===== src/rtl/pe_mac_core_pkg.sv =====
// Shared definitions for the PE MAC core: default geometry, the config word
// and the controller state encoding.
package pe_core_cfg;

    localparam int LANES_DEF   = 4;
    localparam int IN_CH_DEF   = 2;
    localparam int DWD_DEF     = 8;
    localparam int PSUMDWD_DEF = 16;
    localparam int KDEPTH_DEF  = 8;
    localparam int WINWD_DEF   = 8;

    localparam int KW = $clog2(KDEPTH_DEF + 1);

    typedef struct packed {
        logic [KW-1:0]        k;
        logic                 is_signed;
        logic                 sat;
        logic [WINWD_DEF-1:0] windows;
    } PECoreConf;

    typedef enum logic [1:0] {
        IDLE    = 2'd0,
        LOADW   = 2'd1,
        COMPUTE = 2'd2,
        DRAIN   = 2'd3
    } pe_state_e;

endpackage


===== src/rtl/pe_mac_core_lane.sv =====
// One MAC lane: registered product, extended accumulate, saturate/wrap clamp
// and a sticky per-window overflow flag.
module pe_mac_lane #(
    parameter int DWD     = 8,
    parameter int PSUMDWD = 16
) (
    input  logic               i_clk,
    input  logic               i_rst,
    input  logic               i_mul_en,
    input  logic               i_acc_en,
    input  logic               i_acc_clr,
    input  logic               i_is_signed,
    input  logic               i_sat,
    input  logic [DWD-1:0]     i_weight,
    input  logic [DWD-1:0]     i_input,
    output logic [PSUMDWD-1:0] o_acc_next,
    output logic               o_ovf_next
);

    localparam int PW = 2 * DWD;
    localparam int SW = PSUMDWD + 1;

    localparam logic [PSUMDWD-1:0] S_MAX = {1'b0, {(PSUMDWD-1){1'b1}}};
    localparam logic [PSUMDWD-1:0] S_MIN = {1'b1, {(PSUMDWD-1){1'b0}}};
    localparam logic [PSUMDWD-1:0] U_MAX = {PSUMDWD{1'b1}};

    logic signed [DWD:0]  w_ext, x_ext;
    logic signed [PW-1:0] prod_full;
    logic [PW-1:0]        prod_q, prod_d;
    logic [PSUMDWD-1:0]   acc_q, acc_d, acc_base;
    logic                 ovf_q, ovf_d, ovf_now;
    logic [SW-1:0]        prod_x, acc_x, sum;

    always_comb begin
        w_ext     = {i_is_signed & i_weight[DWD-1], i_weight};
        x_ext     = {i_is_signed & i_input[DWD-1], i_input};
        prod_full = PW'(w_ext) * PW'(x_ext);
        prod_d    = i_mul_en ? prod_full : prod_q;

        acc_base = i_acc_clr ? '0 : acc_q;
        prod_x   = {{(SW-PW){i_is_signed & prod_q[PW-1]}}, prod_q};
        acc_x    = {i_is_signed & acc_base[PSUMDWD-1], acc_base};
        sum      = acc_x + prod_x;

        // One guard bit is enough: both addends already fit the psum range.
        ovf_now = i_is_signed ? (sum[SW-1] != sum[SW-2]) : sum[SW-1];

        if (ovf_now && i_sat) begin
            o_acc_next = !i_is_signed ? U_MAX : (sum[SW-1] ? S_MIN : S_MAX);
        end else begin
            o_acc_next = sum[PSUMDWD-1:0];
        end
        o_ovf_next = (i_acc_clr ? 1'b0 : ovf_q) | ovf_now;

        acc_d = i_acc_en ? o_acc_next : acc_q;
        ovf_d = i_acc_en ? o_ovf_next : ovf_q;
    end

    always_ff @(posedge i_clk) begin
        if (i_rst) begin
            prod_q <= '0;
            acc_q  <= '0;
            ovf_q  <= 1'b0;
        end else begin
            prod_q <= prod_d;
            acc_q  <= acc_d;
            ovf_q  <= ovf_d;
        end
    end

endmodule


===== src/rtl/pe_mac_core.sv =====
// Multi-lane MAC processing element: loads a resident weight pad, then runs
// one or more windows of k taps, returning a psum vector per window.
module pe_mac_core
    import pe_core_cfg::*;
#(
    parameter int LANES   = LANES_DEF,
    parameter int IN_CH   = IN_CH_DEF,
    parameter int DWD     = DWD_DEF,
    parameter int PSUMDWD = PSUMDWD_DEF,
    parameter int KDEPTH  = KDEPTH_DEF,
    parameter int WINWD   = WINWD_DEF
) (
    input  logic                            i_clk,
    input  logic                            i_rst,
    input  logic                            Conf_rdy,
    output logic                            Conf_ack,
    input  PECoreConf                       i_conf,
    input  logic                            Weight_rdy,
    output logic                            Weight_ack,
    input  logic [LANES-1:0][DWD-1:0]       i_Weight,
    input  logic                            Input_rdy,
    output logic                            Input_ack,
    input  logic [IN_CH-1:0][DWD-1:0]       i_Input,
    output logic                            Psum_rdy,
    input  logic                            Psum_ack,
    output logic [LANES-1:0][PSUMDWD-1:0]   o_Psum,
    output logic [LANES-1:0]                o_ovf,
    output logic                            o_busy
);

    localparam int GRP = LANES / IN_CH;
    localparam int AW  = (KDEPTH > 1) ? $clog2(KDEPTH) : 1;

    pe_state_e state_q, state_d;
    logic [KW-1:0]    tap_q, tap_d, k_q, k_d;
    logic             is_signed_q, is_signed_d, sat_q, sat_d;
    logic [WINWD-1:0] windows_q, windows_d, win_done_q, win_done_d, win_next;
    logic             conf_ack_q, conf_ack_d, weight_ack_q, weight_ack_d;
    logic             input_ack_q, input_ack_d, psum_rdy_q, psum_rdy_d;
    logic             busy_q, busy_d;
    logic             mul_valid_q, mul_valid_d, mul_first_q, mul_first_d;
    logic             mul_last_q, mul_last_d;
    logic [LANES-1:0][PSUMDWD-1:0] psum_q, psum_d, acc_next;
    logic [LANES-1:0] ovf_q, ovf_d, ovf_next;
    logic [LANES-1:0][DWD-1:0] pad_q [KDEPTH];
    logic [LANES-1:0][DWD-1:0] pad_d [KDEPTH];
    logic [AW-1:0]    tap_addr;
    logic             tap_last, input_xfer;

    assign tap_addr   = tap_q[AW-1:0];
    assign tap_last   = (tap_q == k_q - KW'(1));
    assign input_xfer = Input_rdy && input_ack_q;
    assign win_next   = win_done_q + WINWD'(1);

    always_comb begin
        state_d     = state_q;
        tap_d       = tap_q;
        k_d         = k_q;
        is_signed_d = is_signed_q;
        sat_d       = sat_q;
        windows_d   = windows_q;
        win_done_d  = win_done_q;
        pad_d       = pad_q;
        mul_valid_d = 1'b0;
        mul_first_d = 1'b0;
        mul_last_d  = 1'b0;
        psum_d      = psum_q;
        ovf_d       = ovf_q;
        psum_rdy_d  = psum_rdy_q;

        case (state_q)
            IDLE: begin
                if (Conf_rdy && conf_ack_q) begin
                    k_d         = (i_conf.k == '0) ? KW'(KDEPTH) : i_conf.k;
                    is_signed_d = i_conf.is_signed;
                    sat_d       = i_conf.sat;
                    windows_d   = i_conf.windows;
                    win_done_d  = '0;
                    tap_d       = '0;
                    state_d     = LOADW;
                end
            end
            LOADW: begin
                if (Weight_rdy && weight_ack_q) begin
                    pad_d[tap_addr] = i_Weight;
                    tap_d   = tap_last ? '0 : tap_q + KW'(1);
                    state_d = tap_last ? COMPUTE : LOADW;
                end
            end
            COMPUTE: begin
                if (input_xfer) begin
                    mul_valid_d = 1'b1;
                    mul_first_d = (tap_q == '0);
                    mul_last_d  = tap_last;
                    tap_d       = tap_last ? '0 : tap_q + KW'(1);
                    state_d     = tap_last ? DRAIN : COMPUTE;
                end
            end
            DRAIN: begin
                if (psum_rdy_q && Psum_ack) begin
                    psum_rdy_d = 1'b0;
                    win_done_d = win_next;
                    // windows==0 wraps the counter back to 0 after 2^WINWD windows.
                    state_d    = (win_next == windows_q) ? IDLE : COMPUTE;
                end
            end
            default: state_d = IDLE;
        endcase

        if (mul_valid_q && mul_last_q) begin
            psum_d     = acc_next;
            ovf_d      = ovf_next;
            psum_rdy_d = 1'b1;
        end

        conf_ack_d   = (state_d == IDLE);
        weight_ack_d = (state_d == LOADW);
        input_ack_d  = (state_d == COMPUTE);
        busy_d       = (state_d != IDLE);
    end

    always_ff @(posedge i_clk) begin
        if (i_rst) begin
            state_q      <= IDLE;
            tap_q        <= '0;
            k_q          <= '0;
            is_signed_q  <= 1'b0;
            sat_q        <= 1'b0;
            windows_q    <= '0;
            win_done_q   <= '0;
            conf_ack_q   <= 1'b1;
            weight_ack_q <= 1'b0;
            input_ack_q  <= 1'b0;
            psum_rdy_q   <= 1'b0;
            busy_q       <= 1'b0;
            mul_valid_q  <= 1'b0;
            mul_first_q  <= 1'b0;
            mul_last_q   <= 1'b0;
            psum_q       <= '0;
            ovf_q        <= '0;
        end else begin
            state_q      <= state_d;
            tap_q        <= tap_d;
            k_q          <= k_d;
            is_signed_q  <= is_signed_d;
            sat_q        <= sat_d;
            windows_q    <= windows_d;
            win_done_q   <= win_done_d;
            conf_ack_q   <= conf_ack_d;
            weight_ack_q <= weight_ack_d;
            input_ack_q  <= input_ack_d;
            psum_rdy_q   <= psum_rdy_d;
            busy_q       <= busy_d;
            mul_valid_q  <= mul_valid_d;
            mul_first_q  <= mul_first_d;
            mul_last_q   <= mul_last_d;
            psum_q       <= psum_d;
            ovf_q        <= ovf_d;
        end
    end

    // Weight contents need no reset: every run reloads the pad before computing.
    always_ff @(posedge i_clk) begin
        pad_q <= pad_d;
    end

    for (genvar l = 0; l < LANES; l++) begin : g_lane
        pe_mac_lane #(
            .DWD     (DWD),
            .PSUMDWD (PSUMDWD)
        ) u_lane (
            .i_clk       (i_clk),
            .i_rst       (i_rst),
            .i_mul_en    (input_xfer),
            .i_acc_en    (mul_valid_q),
            .i_acc_clr   (mul_first_q),
            .i_is_signed (is_signed_q),
            .i_sat       (sat_q),
            .i_weight    (pad_q[tap_addr][l]),
            .i_input     (i_Input[l / GRP]),
            .o_acc_next  (acc_next[l]),
            .o_ovf_next  (ovf_next[l])
        );
    end

    assign Conf_ack   = conf_ack_q;
    assign Weight_ack = weight_ack_q;
    assign Input_ack  = input_ack_q;
    assign Psum_rdy   = psum_rdy_q;
    assign o_Psum     = psum_q;
    assign o_ovf      = ovf_q;
    assign o_busy     = busy_q;

endmodule


===== config.mk =====
export PLATFORM = asap7
export DESIGN_NAME = pe_mac_core
export DESIGN_NICKNAME = d
export VERILOG_FILES = /design/src/rtl/pe_mac_core_pkg.sv /design/src/rtl/pe_mac_core_lane.sv /design/src/rtl/pe_mac_core.sv
export SDC_FILE = /design/constraint.sdc
export NUM_CORES = 2
export LEC_CHECK = 0
export BUFFER_PORTS_ARGS = -buffer_cell BUFx2_ASAP7_75t_R
export CORE_ASPECT_RATIO = 0.6
export CORE_UTILIZATION = 60
export CORNER = WC
export CTS_CLUSTER_DIAMETER = 50
export DETAILED_ROUTE_END_ITERATION = 6
export GPL_TIMING_DRIVEN = 0
export PLACE_DENSITY = 0.8
export SYNTH_ARGS = -nofsm -noshare
export SYNTH_HDL_FRONTEND = slang
export SYNTH_SLANG_ARGS = --single-unit

===== constraint.sdc =====
# times in ps, capacitances in fF
create_clock -name i_clk -period 1990 [get_ports i_clk]
set_input_delay 199 -clock i_clk [delete_from_list [all_inputs] [get_ports i_clk]]
set_output_delay 199 -clock i_clk [all_outputs]
set_load 1 [all_outputs]

===== asap7_excerpts/config.mk =====
# Excerpt of asap7/config.mk
# A value set with ?= is a default, which the design's own settings replace.
export DONT_USE_CELLS          = *x1p*_ASAP7* *xp*_ASAP7*
export DONT_USE_CELLS          += SDF* ICG*
export PLACE_DENSITY ?= 0.60
export MIN_ROUTING_LAYER       ?= M2
export MIN_CLK_ROUTING_LAYER   ?= M4
export MAX_ROUTING_LAYER       ?= M7

===== asap7_excerpts/tech.lef =====
# Excerpt of asap7/lef/asap7_tech_1x_201209.lef
LAYER M1
  TYPE ROUTING ;
  DIRECTION VERTICAL ;
  PITCH 0.036 ;
  WIDTH 0.018 ;
END M1
LAYER M2
  TYPE ROUTING ;
  DIRECTION HORIZONTAL ;
  WIDTH 0.018 ;
  PITCH 0.045 0.036 ;
END M2
LAYER M3
  TYPE ROUTING ;
  DIRECTION VERTICAL ;
  PITCH 0.036 ;
  WIDTH 0.018 ;
END M3
LAYER M4
  TYPE ROUTING ;
  DIRECTION HORIZONTAL ;
  PITCH 0.048 ;
  WIDTH 0.024 ;
END M4
LAYER M5
  TYPE ROUTING ;
  DIRECTION VERTICAL ;
  PITCH 0.048 ;
  WIDTH 0.024 ;
END M5
LAYER M6
  TYPE ROUTING ;
  DIRECTION HORIZONTAL ;
  PITCH 0.064 ;
  WIDTH 0.032 ;
END M6
LAYER M7
  TYPE ROUTING ;
  DIRECTION VERTICAL ;
  PITCH 0.064 ;
  WIDTH 0.032 ;
  TYPE ROUTING ;
  DIRECTION VERTICAL ;
END M7
# Excerpt of asap7/lef/asap7sc7p5t_28_R_1x_220121a.lef
SITE asap7sc7p5t
  CLASS CORE ;
  SIZE 0.054 BY 0.270 ;
END asap7sc7p5t

===== asap7_excerpts/setRC.tcl =====
# Excerpt of asap7/setRC.tcl
# kohm/um and fF/um, for estimates until the routed wires are extracted.
set_layer_rc -layer M2 -resistance 4.62311E-02 -capacitance 1.84542E-01
set_layer_rc -layer M3 -resistance 3.63251E-02 -capacitance 1.53955E-01
set_layer_rc -layer M4 -resistance 2.03083E-02 -capacitance 1.89434E-01
set_layer_rc -layer M5 -resistance 1.93005E-02 -capacitance 1.71593E-01
set_layer_rc -layer M6 -resistance 1.18619E-02 -capacitance 1.76146E-01
set_layer_rc -layer M7 -resistance 1.25311E-02 -capacitance 1.47030E-01
set_wire_rc -signal -resistance 3.23151E-02 -capacitance 1.73323E-01
set_wire_rc -clock -resistance 5.13971E-02 -capacitance 1.44549E-01

===== asap7_excerpts/cells.lib =====
/* Parts of the Liberty data used for synthesis and timing (excerpt, values as in the source).
   Cells: for some kinds of gate, the type with the most instances after synthesis. It also covers
   part of the worst setup path after layout. Delay tables are given for some arcs of that path, cut
   to the rows and columns near its slews and loads. Where several tables fit an arc's edges, the
   slowest sets its delay; tables that set no delay on this path are left out. All files have the
   units and conditions of the first. Other cells, attributes and tables are omitted. */
/* asap7/lib/NLDM/asap7sc7p5t_AO_RVT_SS_nldm_211120.lib.gz */
library (asap7sc7p5t_AO_RVT_SS_nldm_211120) {
  delay_model : table_lookup;
  capacitive_load_unit (1,ff);
  leakage_power_unit : "1pW";
  time_unit : "1ps";
  voltage_unit : "1V";
  nom_temperature : 100;
  nom_voltage : 0.63;
  operating_conditions (PVT_0P63V_100C) {
    process : 1;
    temperature : 100;
    voltage : 0.63;
  }
  cell (AO21x1_ASAP7_75t_R) {
    area : 0.08748;
    leakage_power () {
      value : 1595.57;
    }
    pin (Y) {
      direction : output;
      function : "(A1 * A2) + (B)";
    }
    pin (A1) {
      direction : input;
      capacitance : 0.514506;
    }
    pin (A2) {
      direction : input;
      capacitance : 0.528252;
    }
    pin (B) {
      direction : input;
      capacitance : 0.529141;
    }
  }
}
/* asap7/lib/NLDM/asap7sc7p5t_INVBUF_RVT_SS_nldm_220122.lib.gz */
library (asap7sc7p5t_INVBUF_RVT_SS_nldm_211120) {
  cell (INVx1_ASAP7_75t_R) {
    area : 0.04374;
    leakage_power () {
      value : 707.158;
    }
    pin (Y) {
      direction : output;
      function : "!A";
    }
    pin (A) {
      direction : input;
      capacitance : 0.578766;
    }
  }
}
/* asap7/lib/NLDM/asap7sc7p5t_SEQ_RVT_SS_nldm_220123.lib */
library (asap7sc7p5t_SEQ_RVT_SS_nldm_220123) {
  cell (DFFHQNx1_ASAP7_75t_R) {
    area : 0.2916;
    leakage_power () {
      value : 3148.24;
    }
    pin (QN) {
      direction : output;
      function : "IQN";
    }
    pin (CLK) {
      direction : input;
      capacitance : 0.446638;
    }
    pin (D) {
      direction : input;
      capacitance : 0.524726;
    }
    ff (IQN,IQNN) {
      clocked_on : "CLK";
      next_state : "!D";
    }
  }
}
/* asap7/lib/NLDM/asap7sc7p5t_SIMPLE_RVT_SS_nldm_211120.lib.gz */
library (asap7sc7p5t_SIMPLE_RVT_SS_nldm_211120) {
  lu_table_template (delay_template_7x7_x1) {
    variable_1 : input_net_transition;
    variable_2 : total_output_net_capacitance;
  }
  cell (FAx1_ASAP7_75t_R) {
    area : 0.20412;
    pin (CON) {
      direction : output;
      function : "(!A * !B) + (!A * !CI) + (!B * !CI)";
      timing () {
        related_pin : "CI";
        timing_sense : negative_unate;
        timing_type : combinational;
        when : "(A * !B)";
        cell_fall (delay_template_7x7_x1) {
          index_1 ("20, 40, 80");
          index_2 ("0.72, 1.44, 2.88");
          values ( \
            "24.8813, 31.3667, 44.2687", \
            "31.6799, 38.2585, 50.8605", \
            "41.8858, 50.4605, 65.0699" \
          );
        }
      }
    }
    pin (SN) {
      direction : output;
      function : "(A * B * !CI) + (A * !B * CI) + (!A * B * CI) + (!A * !B * !CI)";
    }
    pin (A) {
      direction : input;
      capacitance : 1.68142;
    }
    pin (B) {
      direction : input;
      capacitance : 1.83977;
    }
    pin (CI) {
      direction : input;
      capacitance : 1.3961;
    }
  }
  cell (NAND2x1_ASAP7_75t_R) {
    area : 0.08748;
    pin (Y) {
      direction : output;
      function : "(!A) + (!B)";
      timing () {
        related_pin : "A";
        timing_sense : negative_unate;
        timing_type : combinational;
        cell_fall (delay_template_7x7_x1) {
          index_1 ("40, 80, 160");
          index_2 ("0.72, 1.44");
          values ( \
            "18.3263, 22.4295", \
            "23.3257, 28.7459", \
            "28.8695, 36.6375" \
          );
        }
      }
    }
    pin (A) {
      direction : input;
      capacitance : 0.924899;
    }
    pin (B) {
      direction : input;
      capacitance : 0.924444;
    }
  }
  cell (NOR2x2_ASAP7_75t_R) {
    area : 0.1458;
    pin (Y) {
      direction : output;
      function : "(!A * !B)";
      timing () {
        related_pin : "A";
        timing_sense : negative_unate;
        timing_type : combinational;
        cell_fall (delay_template_7x7_x1) {
          index_1 ("20, 40");
          index_2 ("1.44, 2.88, 5.76, 11.52");
          values ( \
            "17.3394, 21.0261, 28.1682, 42.2903", \
            "23.4837, 28.217, 35.8655, 49.7861" \
          );
        }
      }
    }
    pin (A) {
      direction : input;
      capacitance : 1.81013;
    }
    pin (B) {
      direction : input;
      capacitance : 1.92722;
    }
  }
  cell (OR2x2_ASAP7_75t_R) {
    area : 0.08748;
    pin (Y) {
      direction : output;
      function : "(A) + (B)";
      timing () {
        related_pin : "A";
        timing_sense : positive_unate;
        timing_type : combinational;
        cell_fall (delay_template_7x7_x1) {
          index_1 ("20, 40, 80");
          index_2 ("1.44, 2.88");
          values ( \
            "39.4118, 44.6492", \
            "44.2834, 49.4875", \
            "52.104, 57.5934" \
          );
        }
      }
    }
    pin (A) {
      direction : input;
      capacitance : 0.473034;
    }
    pin (B) {
      direction : input;
      capacitance : 0.486821;
    }
  }
}

Cells and area after synthesis, for the excerpt's cell types
Instances and area: DFFHQNx1 (count 492, area 143.467 µm²); AO21x1 (count 481, area 42.078 µm²); INVx1 (count 474, area 20.733 µm²); NAND2x1 (count 276, area 24.144 µm²); FAx1 (count 228, area 46.539 µm²); OR2x2 (count 101, area 8.835 µm²); NOR2x2 (count 3, area 0.437 µm²); types not in the excerpt (39) (count 2283, area 241.838 µm²); total (count 4338, area 528.073 µm²).

Worst setup path after layout, arc by arc
With extracted wires. A load is pins plus wire; the timer also models wire resistance, so a delay can differ from the table's value at that load.

Kind: register to register. Launch clock arrival: 153.8 ps.

Arcs: DFFHQNx1 (arc CLK to QN, edges rise to rise, input wire delay 0.0 ps, slew at the input 27.1 ps, fanout 1, output load 2.31 fF, arc delay 91.7 ps); BUFx6f (arc A to Y, edges rise to rise, input wire delay 0.6 ps, slew at the input 51.8 ps, fanout 8, output load 8.70 fF, arc delay 41.7 ps); INVx3 (arc A to Y, edges rise to fall, input wire delay 2.0 ps, slew at the input 29.9 ps, fanout 9, output load 11.00 fF, arc delay 30.3 ps); BUFx2 (arc A to Y, edges fall to fall, input wire delay 3.1 ps, slew at the input 45.6 ps, fanout 10, output load 10.49 fF, arc delay 63.7 ps); BUFx4f (arc A to Y, edges fall to fall, input wire delay 5.4 ps, slew at the input 66.3 ps, fanout 10, output load 14.24 fF, arc delay 57.6 ps); BUFx4f (arc A to Y, edges fall to fall, input wire delay 7.2 ps, slew at the input 53.2 ps, fanout 10, output load 14.91 fF, arc delay 57.0 ps); BUFx4f (arc A to Y, edges fall to fall, input wire delay 2.3 ps, slew at the input 48.7 ps, fanout 10, output load 16.00 fF, arc delay 55.3 ps); BUFx2 (arc A to Y, edges fall to fall, input wire delay 4.0 ps, slew at the input 54.1 ps, fanout 10, output load 11.80 fF, arc delay 69.0 ps); OR2x2 (arc A to Y, edges fall to fall, input wire delay 1.8 ps, slew at the input 72.1 ps, fanout 1, output load 1.51 fF, arc delay 50.8 ps); FAx1 (arc CI to CON, edges fall to rise, input wire delay 0.1 ps, slew at the input 19.2 ps, fanout 1, output load 1.59 fF, arc delay 43.2 ps); FAx1 (arc CI to CON, edges rise to fall, input wire delay 0.1 ps, slew at the input 79.5 ps, fanout 3, output load 2.04 fF, arc delay 56.3 ps); INVx1 (arc A to Y, edges fall to rise, input wire delay 0.2 ps, slew at the input 66.7 ps, fanout 2, output load 2.81 fF, arc delay 44.9 ps); [17 not listed]; AO32x1 (arc A3 to Y, edges rise to rise, input wire delay 0.1 ps, slew at the input 19.3 ps, fanout 1, output load 0.52 fF, arc delay 34.9 ps); AO32x1 (arc B1 to Y, edges rise to rise, input wire delay 0.0 ps, slew at the input 19.4 ps, fanout 3, output load 2.61 fF, arc delay 51.9 ps); NAND2x1 (arc A to Y, edges rise to fall, input wire delay 0.4 ps, slew at the input 47.6 ps, fanout 1, output load 0.50 fF, arc delay 17.9 ps); OA211x2 (arc B to Y, edges fall to fall, input wire delay 0.0 ps, slew at the input 14.3 ps, fanout 3, output load 3.38 fF, arc delay 63.5 ps); XOR2x2 (arc A to Y, edges fall to rise, input wire delay 0.6 ps, slew at the input 34.7 ps, fanout 3, output load 3.20 fF, arc delay 63.9 ps); OR2x2 (arc B to Y, edges rise to rise, input wire delay 0.3 ps, slew at the input 32.4 ps, fanout 1, output load 1.20 fF, arc delay 34.3 ps); BUFx6f (arc A to Y, edges rise to rise, input wire delay 0.1 ps, slew at the input 17.0 ps, fanout 8, output load 8.73 fF, arc delay 31.0 ps); NOR2x2 (arc A to Y, edges rise to fall, input wire delay 2.0 ps, slew at the input 29.3 ps, fanout 6, output load 4.80 fF, arc delay 29.0 ps); BUFx6f (arc A to Y, edges fall to fall, input wire delay 0.6 ps, slew at the input 39.8 ps, fanout 10, output load 6.80 fF, arc delay 39.8 ps); AO21x1 (arc B to Y, edges fall to fall, input wire delay 0.9 ps, slew at the input 19.9 ps, fanout 2, output load 1.32 fF, arc delay 38.7 ps); OA211x2 (arc A1 to Y, edges fall to fall, input wire delay 0.2 ps, slew at the input 21.9 ps, fanout 1, output load 1.40 fF, arc delay 52.5 ps); BUFx6f (arc A to Y, edges fall to fall, input wire delay 0.1 ps, slew at the input 23.8 ps, fanout 1, output load 0.73 fF, arc delay 27.6 ps).

Arrival time: 2085.8 ps. Required time: 2126.5 ps. Path slack: 40.7 ps.

==> flow_metrics.py <==
metrics = {
    "placed_design": {
        "dp_hpwl_um": 10100,
        "io_buffers": 134,
        "pre_cts_ws_ps": -63.9,
        "postPlaceCellArea_um2": 544,
        "gp_congestion": 0.644,
        "dp.cells": 4683,
    },
    "setup_path": {
        "regToRegSetupSlack_ps": 41,
        "cp.arrival_ps": 2086,
        "endpoint_kind": "flop",
        "reg2reg_to": "o_Psum[58]$_SDFFE_PP0P_",
        "r2r_cells": 40,
        "critical_path_required_ps": 2127,
        "crit_fanout": 10,
        "cp_slowest_cell": "DFFHQNx1",
        "rr_startpoint": "mul_first_q$_SDFF_PP0_",
        "criticalPathCategory": "reg -> reg",
        "cpLargestDelayFamily": "buffers and inverters",
        "critPathLaunchType": "flop",
        "cpPeakStageDelay_ps": 92,
        "critPathBufInv": 12,
    },
    "floorplanning": {
        "initial_core_util_pct": 60.9,
        "die_w_um": 40.3,
        "coreArea_um2": 867,
        "die_area_um2": 1010,
        "chipHeight_um": 25.0,
        "io_pins": 141,
        "num_rows": 84,
    },
    "power": {
        "p_sw_share_pct": 40.8,
        "p_int_mw": 1.10,
        "combPwrFrac_pct": 76.2,
        "p_seq_share_pct": 14.0,
        "finalPower_mw": 1.87,
        "net-switching-power_mw": 0.762,
        "peakVddDrop_uv": 7070,
        "leakage_nw": 7520,
        "cellPowerDensity_nw_per_um2": 3350,
        "clkPwrFrac_pct": 9.7,
    },
    "timing": {
        "setup_viol": 0,
        "final.period_utilization_pct": 98.0,
        "relSlewSlack_pct": 27.0,
        "setup_tns_ps": 0,
        "finalHoldViolCount": 0,
        "rsz0062_at_grt": "false",
        "slew_viol_final": 0,
        "fmax_mhz": 513,
        "fin_ws_ps": 40.7,
        "worst_slew_pin_slew_ps": 234,
        "fin_skew_ps": 20.0,
        "period_needed_ps": 1949,
    },
    "clock_network": {
        "clk_pin_slew_ps": 29,
        "hold_buffers": 0,
        "cts.sinks": 492,
        "clk_latency_ps": 154,
        "cts_buffers": 26,
        "htree_levels": 1,
        "cts_root_buf": "BUFx8",
        "cts_tree": "built",
        "clock_path_buffers": 3,
    },
    "routing": {
        "vias_per_cell": 8.12,
        "vias": 38400,
        "wl_per_cell_um": 2.71,
        "ant_nets": 0,
        "drc": 0,
        "wl_um": 12800,
        "drt_iter0_drc": 983,
        "drt_first_pass_iters": 4,
    },
    "logic_synthesis": {
        "synth_flop_cell": "DFFHQNx1",
        "ys_seq_area_share_pct": 27.2,
        "syn_nets": 4634,
        "synth_cell_type_count": 46,
        "synthXorXnorAreaFrac_pct": 9.66,
        "synth_warnings": 1,
        "synth_common_cells": "DFFHQNx1, AO21x1, INVx1",
        "syn-instance-count": 4338,
        "synthAdderAreaFrac_pct": 10.9,
        "synth_top_cell_by_area": "DFFHQNx1",
        "ys_ff_latch": 492,
        "synth.area.top_cells": "DFFHQNx1, FAx1, AO21x1, XNOR2x2, NOR2x1",
        "synth-compound-area-share_pct": 20.4,
        "avgSynthCellArea_um2": 0.122,
        "syn-cell-area_um2": 528,
        "yosysMostFrequentCell": "DFFHQNx1",
        "synth-simple-area-share_pct": 21.0,
        "synth_comb_area_leader": "simple AND/OR/NAND/NOR gates",
        "async_flop_share_pct": 0,
        "synth.top_cell.area_share_pct": 27.2,
    },
    "grt": {
        "grt_max_degree": 26,
        "grt.overflow.total": 0,
        "grt.total_usage_pct": 15.1,
        "grt_pass1_vias": 33300,
        "grt_pass1_wl_um": 19000,
    },
    "run": {
        "drv_cap": 0,
    },
    "cells_and_area": {
        "diodes": 0,
        "multiInputGateArea_um2": 327,
        "final_cells": 4732,
        "ff_latch_area_um2": 143,
        "drive_gt1_share_pct": 41.3,
        "final_cell_area_um2": 557,
        "finalNetCount": 4797,
        "synthToLayoutAreaGrowth_pct": 5.44,
        "num-fill-cells": 4483,
    },
    "worst_hold_path": {
        "worst_hold_path_type": "reg -> reg",
        "min_to": "o_ovf[0]$_SDFFE_PP0P_",
        "worstHoldStart": "o_ovf[0]$_SDFFE_PP0P_",
        "min_delay_path_depth": 1,
    },
    "run_status": {
        "status": "finished, final reports clean",
    },
}
## kinds of logic after synthesis
family / Yosys count
adders and majority gates: 313
DFF: 492
and+or+nand+nor: 1251
buffers and inverters: 944
xor gates and xnor gates: 317
AOI/OAI and AO/OA: 1021
## what timing repair did
item	CTS	global route
setup buffers	0	1
resized for setup	4	4
pin swaps	0	3
setup endpoints to repair	55	52
gates cloned	0	0
## worst register-to-register path, delay by kind of cell (launching register included)
kind / cells / stage delay, ps
buffers and inverters: 12 / 586
AOI/OAI and AO/OA: 10 / 442
adders and majority gates: 8 / 405
and+or+nand+nor: 9 / 343
DFF: 1 / 92
xor gates and xnor gates: 1 / 65
## layout make-up
type / instances / share of cell area (%)
Buffer: 467 / 6.57
Clock buffer: 41 / 2.01
Clock inverter: 7 / 0.249
Inverter: 477 / 3.76
Multi-Input combinational cell: 2902 / 58.8
Sequential cell: 492 / 25.8
Tap cell: 211 / 1.11
Timing Repair Buffer: 135 / 1.77
## sequential cells by signal (all words and copies together), names as in the netlist, 2 cells and up
name	flops
windows_q	8
o_Psum	64
state_q	2
k_q	4
pad_q	256
win_done_q	8
g_lane.u_lane.acc_q	64
tap_q	4
g_lane.u_lane.prod_q	64
g_lane.u_lane.ovf_q	4
o_ovf	4
## routing by layer
layer	wire length, um	track usage [%]	vias to the layer above
M7	0	0	-
M6	49	0.222	2
M1	-	-	13700
M5	284	2.03	26
M3	5270	25.5	3469
M2	4740	40.0	21000
M4	2500	6.82	329
## worst max-delay path by stage
stage / cells after the start / to / slack (ps) / startpoint
finish: 40 / o_Psum[58]$_SDFFE_PP0P_ / 41 / mul_first_q$_SDFF_PP0_
detailed placement: 40 / o_Psum[62]$_SDFFE_PP0P_ / -64 / mul_first_q$_SDFF_PP0_
global route: 40 / g_lane[3].u_lane.acc_q[13]$_SDFFE_PP0P_ / 5 / mul_first_q$_SDFF_PP0_
floorplan: 40 / o_Psum[58]$_SDFFE_PP0P_ / 241 / mul_first_q$_SDFF_PP0_
CTS: 40 / g_lane[3].u_lane.acc_q[14]$_SDFFE_PP0P_ / 7 / mul_first_q$_SDFF_PP0_
global placement: 40 / o_Psum[61]$_SDFFE_PP0P_ / -51 / mul_first_q$_SDFF_PP0_
## cells in the final DEF (no fill, tap or decap), types with 88 or more instances in the layout
master / count
AND2x2: 299
AND3x1: 88
AO21x1: 481
BUFx2: 527
DFFHQNx1: 492
FAx1: 228
INVx1: 474
NAND2x1: 276
NOR2x1: 375
OA211x2: 221
OA21x2: 138
OR2x2: 101
XNOR2x2: 247
## per-stage QoR
step	util [%]	hold WS (ps)
after floorplan	-	82.5
after global placement	62.7	85.5
after detailed placement	62.7	85.8
after CTS	64.2	86.7
after global routing	64.2	83.8
final	64.2	86.4
## power groups by stage
stage / registers (mW) / clock network [mW] / logic, mW
6_report: 0.262 / 0.181 / 1.42
4_1_cts: 0.262 / 0.180 / 1.43
3_3_place_gp: 0.270 / 0 / 1.41
5_1_grt: 0.263 / 0.187 / 1.49
3_5_place_dp: 0.270 / 0 / 1.42
2_1_floorplan: 0.269 / 0 / 1.30
Note: power is estimated with default switching activity, not from simulation.
